--- src/rtl/descrambler_1_if.sv ---
// Byte receive-path bundle between the line side and the descrambler.
// master: the source of scrambled bytes (and observer of results).
// slave:  the descrambler itself.
interface descrambler_1_if;
  logic       in_valid;
  logic       sync;
  logic [7:0] data_in;
  logic       out_valid;
  logic [7:0] data_out;
  logic       locked;

  modport master (
    output in_valid,
    output sync,
    output data_in,
    input  out_valid,
    input  data_out,
    input  locked
  );

  modport slave (
    input  in_valid,
    input  sync,
    input  data_in,
    output out_valid,
    output data_out,
    output locked
  );
endinterface

--- src/rtl/descrambler_1.sv ---
// Byte-wide additive descrambler, receive partner of scrambler_1.
// Each received byte is XORed with 8 keystream bits from a 7-bit Fibonacci
// LFSR (x^7+x^4+1). A frame-sync strobe reseeds the LFSR and a two-state
// lock FSM tracks frame alignment; output is only produced while locked.
module descrambler_1 #(
  parameter logic [6:0] SEED      = 7'h7F,
  parameter int         FRAME_LEN = 64,
  parameter int         CNT_W     = 7
) (
  input  logic            clk,
  input  logic            rst_n,
  descrambler_1_if.slave  bus
);

  typedef enum logic [0:0] {
    UNLOCKED = 1'b0,
    LOCKED   = 1'b1
  } state_t;

  localparam logic [CNT_W-1:0] CNT_ZERO  = {CNT_W{1'b0}};
  localparam logic [CNT_W-1:0] CNT_ONE   = {{(CNT_W-1){1'b0}}, 1'b1};
  localparam logic [CNT_W-1:0] CNT_FRAME = CNT_W'(FRAME_LEN);

  // Runs the LFSR eight steps from 'seed'; returns {state after byte, key byte}.
  // key[k] is the bit applied to data bit k (bit 0 goes first on the line).
  function automatic logic [14:0] keystream_byte(input logic [6:0] seed);
    logic [6:0] s;
    logic [7:0] key;
    s   = seed;
    key = 8'h00;
    for (int k = 0; k < 8; k++) begin
      key[k] = s[6] ^ s[3];
      s      = {s[5:0], key[k]};
    end
    return {s, key};
  endfunction

  state_t           state_r, state_s;
  logic [CNT_W-1:0] cnt_r, cnt_s;
  logic [6:0]       lfsr_r, lfsr_s;
  logic [6:0]       start_s;
  logic [7:0]       key_s;
  logic [6:0]       after_s;
  logic             emit_s;
  logic             out_valid_r;
  logic [7:0]       data_out_r;
  logic             locked_r;

  // Keystream for this cycle's byte; a sync restarts it from the seed.
  always_comb begin
    start_s          = bus.sync ? SEED : lfsr_r;
    {after_s, key_s} = keystream_byte(start_s);
    if (bus.in_valid) begin
      lfsr_s = after_s;
    end else if (bus.sync) begin
      lfsr_s = SEED;
    end else begin
      lfsr_s = lfsr_r;
    end
  end

  // Lock FSM next state, byte counter and output-enable decision.
  always_comb begin
    state_s = state_r;
    cnt_s   = cnt_r;
    emit_s  = 1'b0;
    case (state_r)
      UNLOCKED: begin
        if (bus.in_valid && bus.sync) begin
          state_s = LOCKED;
          cnt_s   = CNT_ONE;
          emit_s  = 1'b1;
        end else begin
          state_s = UNLOCKED;
        end
      end
      LOCKED: begin
        if (bus.in_valid && bus.sync) begin
          cnt_s  = CNT_ONE;
          emit_s = 1'b1;
        end else if (bus.in_valid && (cnt_r == CNT_FRAME)) begin
          // Frame overran without a sync: alignment lost, byte dropped.
          state_s = UNLOCKED;
          cnt_s   = CNT_ZERO;
        end else if (bus.in_valid) begin
          cnt_s  = cnt_r + CNT_ONE;
          emit_s = 1'b1;
        end else begin
          cnt_s = cnt_r;
        end
      end
      default: begin
        state_s = UNLOCKED;
        cnt_s   = CNT_ZERO;
      end
    endcase
  end

  // State, counter and LFSR registers.
  always_ff @(posedge clk or negedge rst_n) begin
    if (!rst_n) begin
      state_r <= UNLOCKED;
      cnt_r   <= CNT_ZERO;
      lfsr_r  <= SEED;
    end else begin
      state_r <= state_s;
      cnt_r   <= cnt_s;
      lfsr_r  <= lfsr_s;
    end
  end

  // Registered outputs; data_out holds its last value when nothing is emitted.
  always_ff @(posedge clk or negedge rst_n) begin
    if (!rst_n) begin
      out_valid_r <= 1'b0;
      data_out_r  <= 8'h00;
      locked_r    <= 1'b0;
    end else begin
      out_valid_r <= emit_s;
      locked_r    <= (state_s == LOCKED);
      if (emit_s) begin
        data_out_r <= bus.data_in ^ key_s;
      end else begin
        data_out_r <= data_out_r;
      end
    end
  end

  assign bus.out_valid = out_valid_r;
  assign bus.data_out  = data_out_r;
  assign bus.locked    = locked_r;

endmodule

--- src/flat_wrapper.sv ---
// flat-port wrapper written by rule: the top's interface ports become plain ports
module descrambler_1_flat 
#(
  parameter logic [6:0] SEED      = 7'h7F,
  parameter int         FRAME_LEN = 64,
  parameter int         CNT_W     = 7
)
  (clk, rst_n, bus_in_valid, bus_sync, bus_data_in, bus_out_valid, bus_data_out, bus_locked);
  descrambler_1_if bus_i ();
  input  logic clk;
  input  logic rst_n;
  input wire logic [$bits(bus_i.in_valid)-1:0] bus_in_valid;
  input wire logic [$bits(bus_i.sync)-1:0] bus_sync;
  input wire logic [$bits(bus_i.data_in)-1:0] bus_data_in;
  output wire logic [$bits(bus_i.out_valid)-1:0] bus_out_valid;
  output wire logic [$bits(bus_i.data_out)-1:0] bus_data_out;
  output wire logic [$bits(bus_i.locked)-1:0] bus_locked;
  assign bus_i.in_valid = bus_in_valid;
  assign bus_i.sync = bus_sync;
  assign bus_i.data_in = bus_data_in;
  assign bus_out_valid = bus_i.out_valid;
  assign bus_data_out = bus_i.data_out;
  assign bus_locked = bus_i.locked;
  descrambler_1 #(.SEED(SEED), .FRAME_LEN(FRAME_LEN), .CNT_W(CNT_W)) u_core (.clk(clk), .rst_n(rst_n), .bus(bus_i));
endmodule
--- config.mk ---
export PLATFORM = ihp-sg13g2
export DESIGN_NAME = descrambler_1_flat
export DESIGN_NICKNAME = d
export VERILOG_FILES = /design/src/rtl/descrambler_1_if.sv /design/src/rtl/descrambler_1.sv /design/src/flat_wrapper.sv
export SDC_FILE = /design/constraint.sdc
export NUM_CORES = 1
export LEC_CHECK = 0
export BUFFER_PORTS_ARGS = -buffer_cell sg13g2_buf_2
export CAP_MARGIN = 25
export CORE_ASPECT_RATIO = 0.75
export CORE_MARGIN = 18
export CORE_UTILIZATION = 40
export DETAILED_ROUTE_END_ITERATION = 10
export GPL_TIMING_DRIVEN = 0
export HOLD_SLACK_MARGIN = 0.03
export MAX_ROUTING_LAYER = Metal4
export SYNTH_ARGS = -nofsm -noshare
export SYNTH_HDL_FRONTEND = slang
export SYNTH_SLANG_ARGS = --single-unit
--- constraint.sdc ---
create_clock -name clk -period 2 [get_ports clk]
set_input_delay 0.3 -clock clk [delete_from_list [all_inputs] [get_ports clk]]
set_output_delay 0.3 -clock clk [all_outputs]
set_load 0.02 [all_outputs]
==> results of run 1 <==
-- cell families (layout without fill, tap and decap cells) --
group	after synthesis	in the layout	synth area share [%]
AO/OA/AOI/OAI	20	20	8.60
multiplexers	11	11	8.37
XOR/XNOR	23	23	14.0
AND/OR/NAND/NOR	43	43	16.5
buffers and inverters	8	43	3.20
flip-flops	24	24	49.3
-- placed cells by master, fill, tap and decap left out --
cell type	Yosys	routed
nor3_2	1	1
nand2_1	11	11
mux2_1	11	11
inv_1	3	3
o21ai_1	7	7
inv_2	1	1
xnor2_1	12	12
nand2b_2	1	1
buf_4	1	6
nand4_1	1	1
a221oi_1	1	1
dfrbpq_1	24	24
xor2_1	11	11
nand3_1	3	3
or3_1	1	1
buf_2	0	21
a21oi_1	7	7
and4_1	1	1
nor3_1	2	2
nor2_1	14	14
nor4_2	2	2
a21o_1	5	5
or2_1	1	1
buf_1	2	11
buf_8	1	1
nor2b_1	4	4
and2_1	1	1
-- sequential cells by signal, indices dropped and copies added (netlist names) --
signal                count
u_core.cnt_r              7
u_core.bus.data_out       8
u_core.bus.out_valid      1
u_core.lfsr_r             7
u_core.state_r            1
-- per-layer routing --
metal | part of all wire [%] | up-vias | wire (um) | track usage [%]
Metal1 | - | 523 | - | -
Metal2 | 51 | 422 | 1980 | 10.6
Metal3 | 47 | 10 | 1850 | 7.52
Metal4 | 1.7 | 0 | 65 | 0.256
Metal5 | 0 | - | 0 | -
-- worst max-delay path: cells and delay by family --
| kind | cells | cell delay [ps] |
|---|---|---|
| mux | 1 | 210 |
| compound gates | 1 | 130 |
| buf+inv | 5 | 640 |
-- layout make-up --
cell class,instances,area (sq um)
inverter,4,23.6
sequential,24,1180
buffer,4,52.6
multi-input combinational,97,1130
timing repair buffer,30,256
fill,340,2990
clock buffer,5,72.6
-- power breakdown --
group          total [mW]  internal, mW  switching, mW
Clock               0.195        0.0923          0.103
Sequential          0.820         0.765         0.0543
Combinational       0.277         0.151          0.126
Total                1.29          1.01          0.283
-- worst max-delay path by stage --
stage	depth (start not counted)	start	slack (ps)	to
after floorplan	4	u_core.state_r$_DFF_PN0_	1080	u_core.bus.data_out[0]$_DFFE_PN0P_
after global placement	5	bus_in_valid	860	u_core.bus.data_out[7]$_DFFE_PN0P_
after detailed placement	7	bus_in_valid	580	u_core.bus.data_out[1]$_DFFE_PN0P_
after CTS	7	bus_in_valid	780	u_core.bus.data_out[5]$_DFFE_PN0P_
after global routing	7	bus_in_valid	700	u_core.bus.data_out[4]$_DFFE_PN0P_
final	7	bus_in_valid	780	u_core.bus.data_out[1]$_DFFE_PN0P_
-- per-stage QoR --
step | utilization [%] | instances | setup slack [ps]
floorplan | - | 129 | 1080
global placement | 45.1 | 150 | 861
detailed placement | 46.3 | 159 | 582
CTS | 47.5 | 164 | 780
global route | 47.5 | 164 | 696
finish | 47.5 | 164 | 777
==> impl_results.md, run 1 <==
* Outcome: finished, final reports clean
* Row count at 17
* Cell mode on critical path: buf_1
* Max IR drop VDD at roughly 3.2 mV
* Hold EP: u_core.bus.data_out[0]$_DFFE_PN0P_
* CP max stage delay at ~210 ps
* Syn Inst Count at approximately 130
* DR pass1 iterations at 4
* Post-route ant nets at 0
* GRT Total Usage at 6.25%
* Tap cells at 0
* Post-DP Area at around 0.0026 sq mm
* Sink count of the clock tree at 24
* Drt drc at 0
* Routed WL at 3900 um
* Total chip power at around 1.3 mW
* Final GP Congestion at about 0.55
* Core Box Area at approximately 0.0057 sq mm
* Fin crit share at approximately 61%
* Worst-path clk slew at around 40 ps
* Hold depth at 1
* Number of max-fanout violations in the final report at 0
* Dpl hpwl at approximately 3100 um
* TNS Setup at 0 ps
* Die height at around 100 um
* N_diodes at 0
* CP endpoint kind: flip-flop
* Yosys cell types at 26
* Ordered list of cells on the worst path: buf_2 -> inv_1 -> buf_1 -> a221oi_1 -> buf_4 -> buf_1 -> mux2_1
* Commonest cells post-synth: dfrbpq_1 (24), nor2_1 (14), xnor2_1 (12)
* Max-cap violations at 0
* FF-to-FF path depth at 6
* Most common cell in the netlist: dfrbpq_1
* Area leader, netlist: dfrbpq_1
* Initial antenna violation count at 0
* Slowest CP cell: buf_1
* Iter 0 DRT Violations at 38
* #FFs+latches synth at 24
* Fin crit period at 1220 ps
* Worst-path maximum fanout at 8
* Number of CTS-inserted buffers at 5
* Root Buffer Master: buf_4
* Relative slew margins at 90.6%
* CP Class: in -> reg
* CP startpoint kind: input port
* CTS H-tree depth at 2
* Yosys warns at 1
* Syn nets at 141
* Power Dens Cells at approximately 480 mW/mm^2
* Clock buffer depth at 2
* Fin Clk Skew at approximately 5 ps
* Worst path required time at 2070 ps
* Post-CTS Resized at 0
* Sequential element share of the synthesized area at approximately half
* Area grow syn2layout at 13.8%
* GR Overflow Total at 0
* Fmax at around 0.82 GHz
* Max Slew Vio Count at 0
* Worst Hold Class: reg -> reg
* Avg WL per Cell at approximately 24 um
* Syn Area/Cell at 18.5 sq um
* Design area at 0.00271 sq mm
* I/O Buffers at 21
* Worst reg-to-reg setup slack at between 800 and 900 ps
* Reg-to-reg critical path startpoint: u_core.cnt_r[5]$_DFFE_PN0P_
* Die area at about 0.013 sq mm
* First-pass GRT wire length at around 6400 um
* Top FF cell, synth: dfrbpq_1
* WHS at about 320 ps
* Final hold vios at 0
* FF-to-FF End: u_core.bus.data_out[1]$_DFFE_PN0P_
* Share of layout cells above drive strength 1 at 20.1%
* CP arrival at approximately 1300 ps
* Final setup vio count at 0
* Via count at roughly 960
* Final #Nets at about 180
* Chip Width at between 100 and 150 um
* Synth area leaders: dfrbpq_1 (49%), mux2_1 (8.4%), xnor2_1 (7.3%), xor2_1 (6.7%), nor2_1 (4.3%)
* Yosys top cell area share at about half
* Setup repair bufs after CTS at 0
* Largest net degree at the start of global routing at 9
* Actual slew at the worst max-slew pin at approximately 240 ps
* Via density at between 5 and 6
* Clock latency on the worst-skew pair at between 150 and 200 ps
* Initial Utilization at 41.8%
* RSZ-0062 raised after global routing: false
* I/O Pins at 22
* Number of global-route vias before repair at 1065
* CTS tree: built
* Leakage at roughly 200 nW
* Hold path startpoint: u_core.bus.data_out[0]$_DFFE_PN0P_
* Synthesized cell area at roughly 0.0024 sq mm
* Hold_buf cts at 0
(Power assumes the default switching activity.)
==> run 2: changes to the inputs <==
ABC_AREA = 1   (was unset)
clock period = 1.1 ns   (was 2 ns; I/O delays follow)
==> run 2 against run 1 <==
  * Clock skew increased by 1.1 ps
  * Sequential power increased by 67%
  * Core utilization increased by 1.0 points
  * Cell area increased by 3.2%
  * Via count increased by 21%
  * Critical path depth increased by 1
  * Worst hold slack got worse by 170 ps
  * Sequential share of layout area decreased by 1.3 points
  * Sequential cell count unchanged
  * Critical path type is now reg -> reg
  * Critical endpoint unchanged
  * Largest power group unchanged
  * Highest routed layer unchanged
==> impl_results.md, run 2 <==
* Sink count of the clock tree at 24
* Synthesized cell area at ~0.0024 sq mm
* PnR worst setup slack at between 100 and 150 ps
* Commonest non-fill, non-tap cell in the layout: dfrbpq_1
* Yosys warns at 1
* Commonest cells post-synth: dfrbpq_1 (24), nand2_1 (23), nor2_1 (18), a21oi_1 (17), inv_1 (15)
* Max Slew Vio Count at 0
* Routed WL at between 4000 and 5000 um
* Area leader, netlist: dfrbpq_1
* Fin crit share at ~91%
* Worst path required time at 1170 ps
* #FFs+latches synth at 24
* Hold_buf cts at 0
* Max IR drop VDD at 5.55 mV
* Top FF cell, synth: dfrbpq_1
* Filler cell count at 341
* Row count at 17
* DR pass1 iterations at 4
* Routed wl Metal4 at between 80 and 90 um
* Initial Utilization at between 40% and 50%
* GR Overflow Total at 0
* Worst-path maximum fanout at 8
* Outcome: finished, final reports clean
* I/O Pins at 22
* Total chip power at between 2 and 2.5 mW
* Worst Setup SP: u_core.cnt_r[2]$_DFFE_PN0P_
* Fin crit period at ~1000 ps
* Reg-to-reg critical path startpoint: u_core.cnt_r[2]$_DFFE_PN0P_
* Avg WL per Cell at 23.0 um
* Root Buffer Master: buf_4
* Routed Metal3 length at between 2000 and 2500 um
* Leakage at roughly 200 nW
* Final setup vio count at 0
* Syn nets at approximately 170
* Drt drc at 0
* Syn Inst Count at between 150 and 200
* Multi-input logic area at 0.00103 sq mm
* FF-to-FF End: u_core.bus.data_out[1]$_DFFE_PN0P_
* Max-cap violations at 0
* Final hold vios at 0
* Chip Width at roughly 130 um
* Bufs and invs on worst path at 2
* Core Box Area at slightly below 0.006 sq mm
* GRT Total Usage at ~7.1%
* Kind of cell adding the most delay to the critical path: simple AND/OR/NAND/NOR gates
* Utilization after layout at about half
* CP arrival at between 1000 and 1500 ps
* Most common cell in the netlist: dfrbpq_1
* Worst-path clk slew at approximately 50 ps
* Number of CTS-inserted buffers at 5
* Tap cells at 0
* TNS Setup at 0 ps
* Commonest cells after routing, fill and taps aside: dfrbpq_1 (24), nand2_1 (23), buf_2 (21)
* Via count at around 1200
* Final GP Congestion at 0.582
* Iter 0 DRT Violations at 90
* CP Depth at 8
* FF-to-FF path depth at 8
* Yosys cell types at 23
* Cell mode on critical path: nor2_2
* Crit path to: u_core.bus.data_out[1]$_DFFE_PN0P_
* Worst Hold Class: in -> reg
* CP endpoint kind: flip-flop
* N_diodes at 0
* Ordered list of cells on the worst path: nor3_1 -> nand3_1 -> nor2_2 -> nor2_2 -> buf_8 -> buf_2 -> nor2_1 -> a21oi_1
* Dpl hpwl at ~3500 um
* Synth area leaders: dfrbpq_1 (48%), nand2_1 (6.8%), a21oi_1 (6.3%), nor2_1 (5.3%), nand3_1 (4.8%)
* Seq. cell area at between 0.001 and 0.0015 sq mm
* Post-route ant nets at 0
* Via density at between 5 and 6
* Actual slew at the worst max-slew pin at 230 ps
* Final #Nets at 210
* CP Class: reg -> reg
* Die area at approximately 0.013 sq mm
* Number of global-route vias before repair at ~1300
* Dpl ws at -298 ps
* Max reg flops at 8
* Slowest CP cell: dfrbpq_1
* First-pass GRT wire length at 7410 um
* RSZ-0062 raised after global routing: false
* Syn Area/Cell at 15.3 sq um
* Fin Clk Skew at a little over 6 ps
* CTS tree: built
* Clock latency on the worst-skew pair at 190 ps
* Wl on Metal2 at 2350 um
* CP startpoint kind: flip-flop
* Die height at between 100 and 150 um
* Power Dens Cells at roughly 740 mW/mm^2
* Share of layout cells above drive strength 1 at roughly 26%
* WHS at between 100 and 150 ps
* Clock buffer depth at 2
* I/O Buffers at 19
* CP max stage delay at about 210 ps
* Relative slew margins at ~91%
* Initial antenna violation count at 0
* Worst reg-to-reg setup slack at roughly 100 ps
* Largest net degree at the start of global routing at 9
* Number of max-fanout violations in the final report at 0
* Fmax at ~1.0 GHz
* CTS H-tree depth at 2
* Yosys top cell area share at 48.0%
* Sequential element share of the synthesized area at 48.0%
* Area grow syn2layout at 14.4%
==> run 2: cell types whose count changed in the layout (fill, tap and decap cells not counted), sizes merged, moves of 4 or more <==
cell | before | now
nand3b | 0 | 6
inv | 4 | 19
a21o | 5 | 1
xnor2 | 12 | 5
o21ai | 7 | 1
nor2 | 14 | 22
mux2 | 11 | 0
nand3 | 3 | 13
nor3 | 3 | 8
nand2 | 11 | 30
nand2b | 1 | 6
nor2b | 4 | 0
xor2 | 11 | 0
a21oi | 7 | 18
==> run 2: worst min path at each step <==
stage | end | depth (start not counted) | from
3_3_place_gp | u_core.bus.data_out[7]$_DFFE_PN0P_ | 2 | u_core.bus.data_out[7]$_DFFE_PN0P_
4_1_cts | u_core.lfsr_r[4]$_DFF_PN1_ | 3 | bus_in_valid
6_report | u_core.lfsr_r[4]$_DFF_PN1_ | 3 | bus_in_valid
5_1_grt | u_core.lfsr_r[4]$_DFF_PN1_ | 3 | bus_in_valid
2_1_floorplan | u_core.bus.data_out[0]$_DFFE_PN0P_ | 0 | rst_n
3_5_place_dp | u_core.bus.data_out[5]$_DFFE_PN0P_ | 2 | u_core.bus.data_out[5]$_DFFE_PN0P_
==> run 2: routing by layer <==
metal | vias up | share of wire (%) | track usage (%)
Metal1 | 610 | - | -
Metal2 | 521 | 52 | 12.7
Metal3 | 22 | 46 | 8.35
Metal4 | 0 | 1.9 | 0
Metal5 | - | 0 | -
==> run 2: through the flow <==
stage	instance area (sq um)	instances
finish	2800	196
floorplan	2450	160
detailed placement	2680	187
CTS	2770	194
global route	2800	196
global placement	2620	179
==> run 2: cells by family (layout without fill, tap and decap cells) <==
kind of cell | count (synthesis) | in the layout | synth area share, %
buf+inv | 24 | 60 | 10.2
flops | 24 | 24 | 48.0
simple gates | 86 | 86 | 30.6
xor+xnor | 5 | 5 | 2.97
compound gates | 21 | 21 | 8.23
==> run 2: power by group <==
part	internal [mW]	switching [mW]	total, mW
clock network	0.168	0.183	0.351
registers	1.31	0.0553	1.37
logic	0.156	0.211	0.367
==> run 2: layout make-up <==
| type | instances | area share [%] |
|---|---|---|
| buffer | 5 | 4.41 |
| multi-input combinational | 112 | 36.8 |
| sequential | 24 | 42.0 |
| inverter | 19 | 4.54 |
| clock buffer | 5 | 2.59 |
| timing repair buffer | 31 | 9.66 |
==> run 2: worst min-delay path: cells and delay by family <==
family | cells | cell delay, ps
AO/OA/AOI/OAI | 2 | 80
buffers and inverters | 1 | 70
==> run 2: repair_timing <==
item | in CTS | in global routing
endpoints found under the setup margin | 7 | 8
gates resized for setup | 1 | 6
hold endpoints to repair | 0 | 0
pin swaps | 2 | 2
setup buffers | 2 | 2
==> run 3: changes to the inputs <==
ABC_AREA = unset   (was 1)
clock period = 1 ns   (was 1.1 ns; I/O delays follow)
==> run 3 against run 2 <==
  * Via count decreased by 15%
  * Clock power increased by 12%
  * Fmax increased by 0.31%
  * Die area decreased by 1.8%
  * Worst hold slack improved by 70 ps
  * Combinational power increased by 56%
==> impl_results.md, run 3 (synthesis gave the netlist of run 1 again) <==
* Outcome: finished, final reports clean
* Hold path startpoint: bus_in_valid
* Initial antenna violation count at 0
* Post-route ant nets at 0
* Hold depth at 3
* Final #Nets at about 180
* Number of max-fanout violations in the final report at 0
* Chip Width at about 130 um
* Design area at approximately 0.0028 sq mm
* CP startpoint kind: flip-flop
* Worst-path clk slew at about 50 ps
* Fin crit period at roughly 1000 ps
* N_diodes at 0
* Final setup vio count at 0
* Worst Setup SP: u_core.cnt_r[5]$_DFFE_PN0P_
* RSZ-0062 raised after global routing: true
* CP Class: reg -> reg
* CTS H-tree depth at 2
* Final GP Congestion at around 0.55
* Drt drc at 0
* Via count at approximately 980
* I/O Pins at 22
* Worst-path maximum fanout at 8
* Die height at ~100 um
* GR Overflow Total at 0
* Tap cells at 0
* CP endpoint kind: flip-flop
* Worst path required time at 1070 ps
* Total chip power at around 2.6 mW
* Die area at about 0.013 sq mm
* Root Buffer Master: buf_4
* Clock latency on the worst-skew pair at 190 ps
* Actual slew at the worst max-slew pin at 239 ps
* Max-cap violations at 0
* I/O Buffers at 21
* Commonest cells after routing, fill and taps aside: buf_2 (21), dfrbpq_1 (18), nor2_1 (14)
* Filler cell count at between 300 and 400
* Sink count of the clock tree at 24
* Routed WL at slightly below 4000 um
* Max Slew Vio Count at 0
* Initial Utilization at 41.8%
* Final hold vios at 0
* Max reg flops at 8
* Share of layout cells above drive strength 1 at 24.0%
* First-pass GRT wire length at between 6000 and 7000 um
* Number of CTS-inserted buffers at 5
* Leakage at 196 nW
* Dpl ws at -268 ps
* Row count at 17
* Relative slew margins at ~90%
* Power Dens Cells at ~940 mW/mm^2
* Fmax at 1.00 GHz
* FF-to-FF path depth at 6
* Number of global-route vias before repair at ~1100
* Commonest non-fill, non-tap cell in the layout: buf_2
* Core Box Area at around 0.0057 sq mm
* Reg-to-reg critical path startpoint: u_core.cnt_r[5]$_DFFE_PN0P_
* Iter 0 DRT Violations at 41
* Fin Clk Skew at between 5 and 6 ps
* Area grow syn2layout at 16.7%
* PnR worst setup slack at approximately 3.6 ps
* Dpl hpwl at just over 3000 um
* Avg WL per Cell at around 24 um
* Largest net degree at the start of global routing at 9
* CP arrival at about 1100 ps
* Post-DP Area at between 0.002 and 0.003 sq mm
* Fin crit share at between 90% and 100%
* GRT Total Usage at between 6 and 7%
* Max IR drop VDD at 5.94 mV
* Clock buffer depth at 2
* CTS tree: built
* Via density at roughly 5.9
* Worst Hold Class: in -> reg
* DR pass1 iterations at 4
[run 3: cell count changes in the layout (fill, tap and decap cells not counted), sizes merged, moves of 5 or more]
cell,before,now
xor2,0,11
inv,19,4
nor2,22,14
mux2,0,11
nand2b,6,1
nand2,30,11
nor3,8,3
nand3b,6,0
a21oi,18,7
o21ai,1,7
nand3,13,3
xnor2,5,12
[run 3: what timing repair did]
item,4_1_cts,5_1_grt
endpoints found under the setup margin,8,9
setup buffers,0,3
pin swaps,0,2
hold buffers,0,0
gates resized for setup,5,5
[run 3: layout make-up]
type,instances,area (sq um),area share (%)
Inverter,4,23.6,0.847
Buffer,4,52.6,1.89
Multi-Input combinational cell,97,1130,40.7
Sequential cell,24,1190,42.6
Clock buffer,5,72.6,2.61
Timing Repair Buffer,33,316,11.3
[run 3: per-layer routing]
layer | GRT usage [%] | wire length, um | vias to the layer above
Metal5 | - | 0 | -
Metal4 | 0.256 | 45 | 0
Metal3 | 7.52 | 1870 | 12
Metal2 | 10.6 | 2050 | 439
Metal1 | - | - | 530
[run 3: worst paths after layout]
| check | slack, ps | end |
|---|---|---|
| max in group asynchronous | 400 | u_core.bus.data_out[2]$_DFFE_PN0P_ |
| setup reg to reg | 4 | u_core.bus.data_out[1]$_DFFE_PN0P_ |
| setup / recovery | 4 | u_core.bus.data_out[1]$_DFFE_PN0P_ |
| hold reg to reg | 320 | u_core.bus.data_out[0]$_DFFE_PN0P_ |
| hold / removal | 210 | u_core.lfsr_r[5]$_DFF_PN1_ |
| min in group asynchronous | 290 | u_core.lfsr_r[5]$_DFF_PN1_ |
[run 3: critical path, cell delays in order (launching register included)]
cell and delay [ps]:
dfrbpq_2 200, nand2b_2 90, nor3_2 30, a221oi_1 170, buf_4 160, buf_16 80
mux2_1 150
[run 3: power breakdown]
group	switching (mW)	total, mW	internal (mW)
Sequential	0.109	1.65	1.54
Combinational	0.258	0.571	0.314
Clock	0.208	0.393	0.185
Total	0.575	2.61	2.04
[run 3: through the flow]
step | utilization, % | hold WS (ps) | cells | setup TNS (ps)
6_report | 48.8 | 214 | 167 | 0
5_1_grt | 48.8 | 207 | 167 | -564
4_1_cts | 47.9 | 210 | 164 | 0
3_5_place_dp | 46.3 | 311 | 159 | -2620
3_3_place_gp | 45.1 | 308 | 150 | 0
2_1_floorplan | - | 247 | 129 | 0
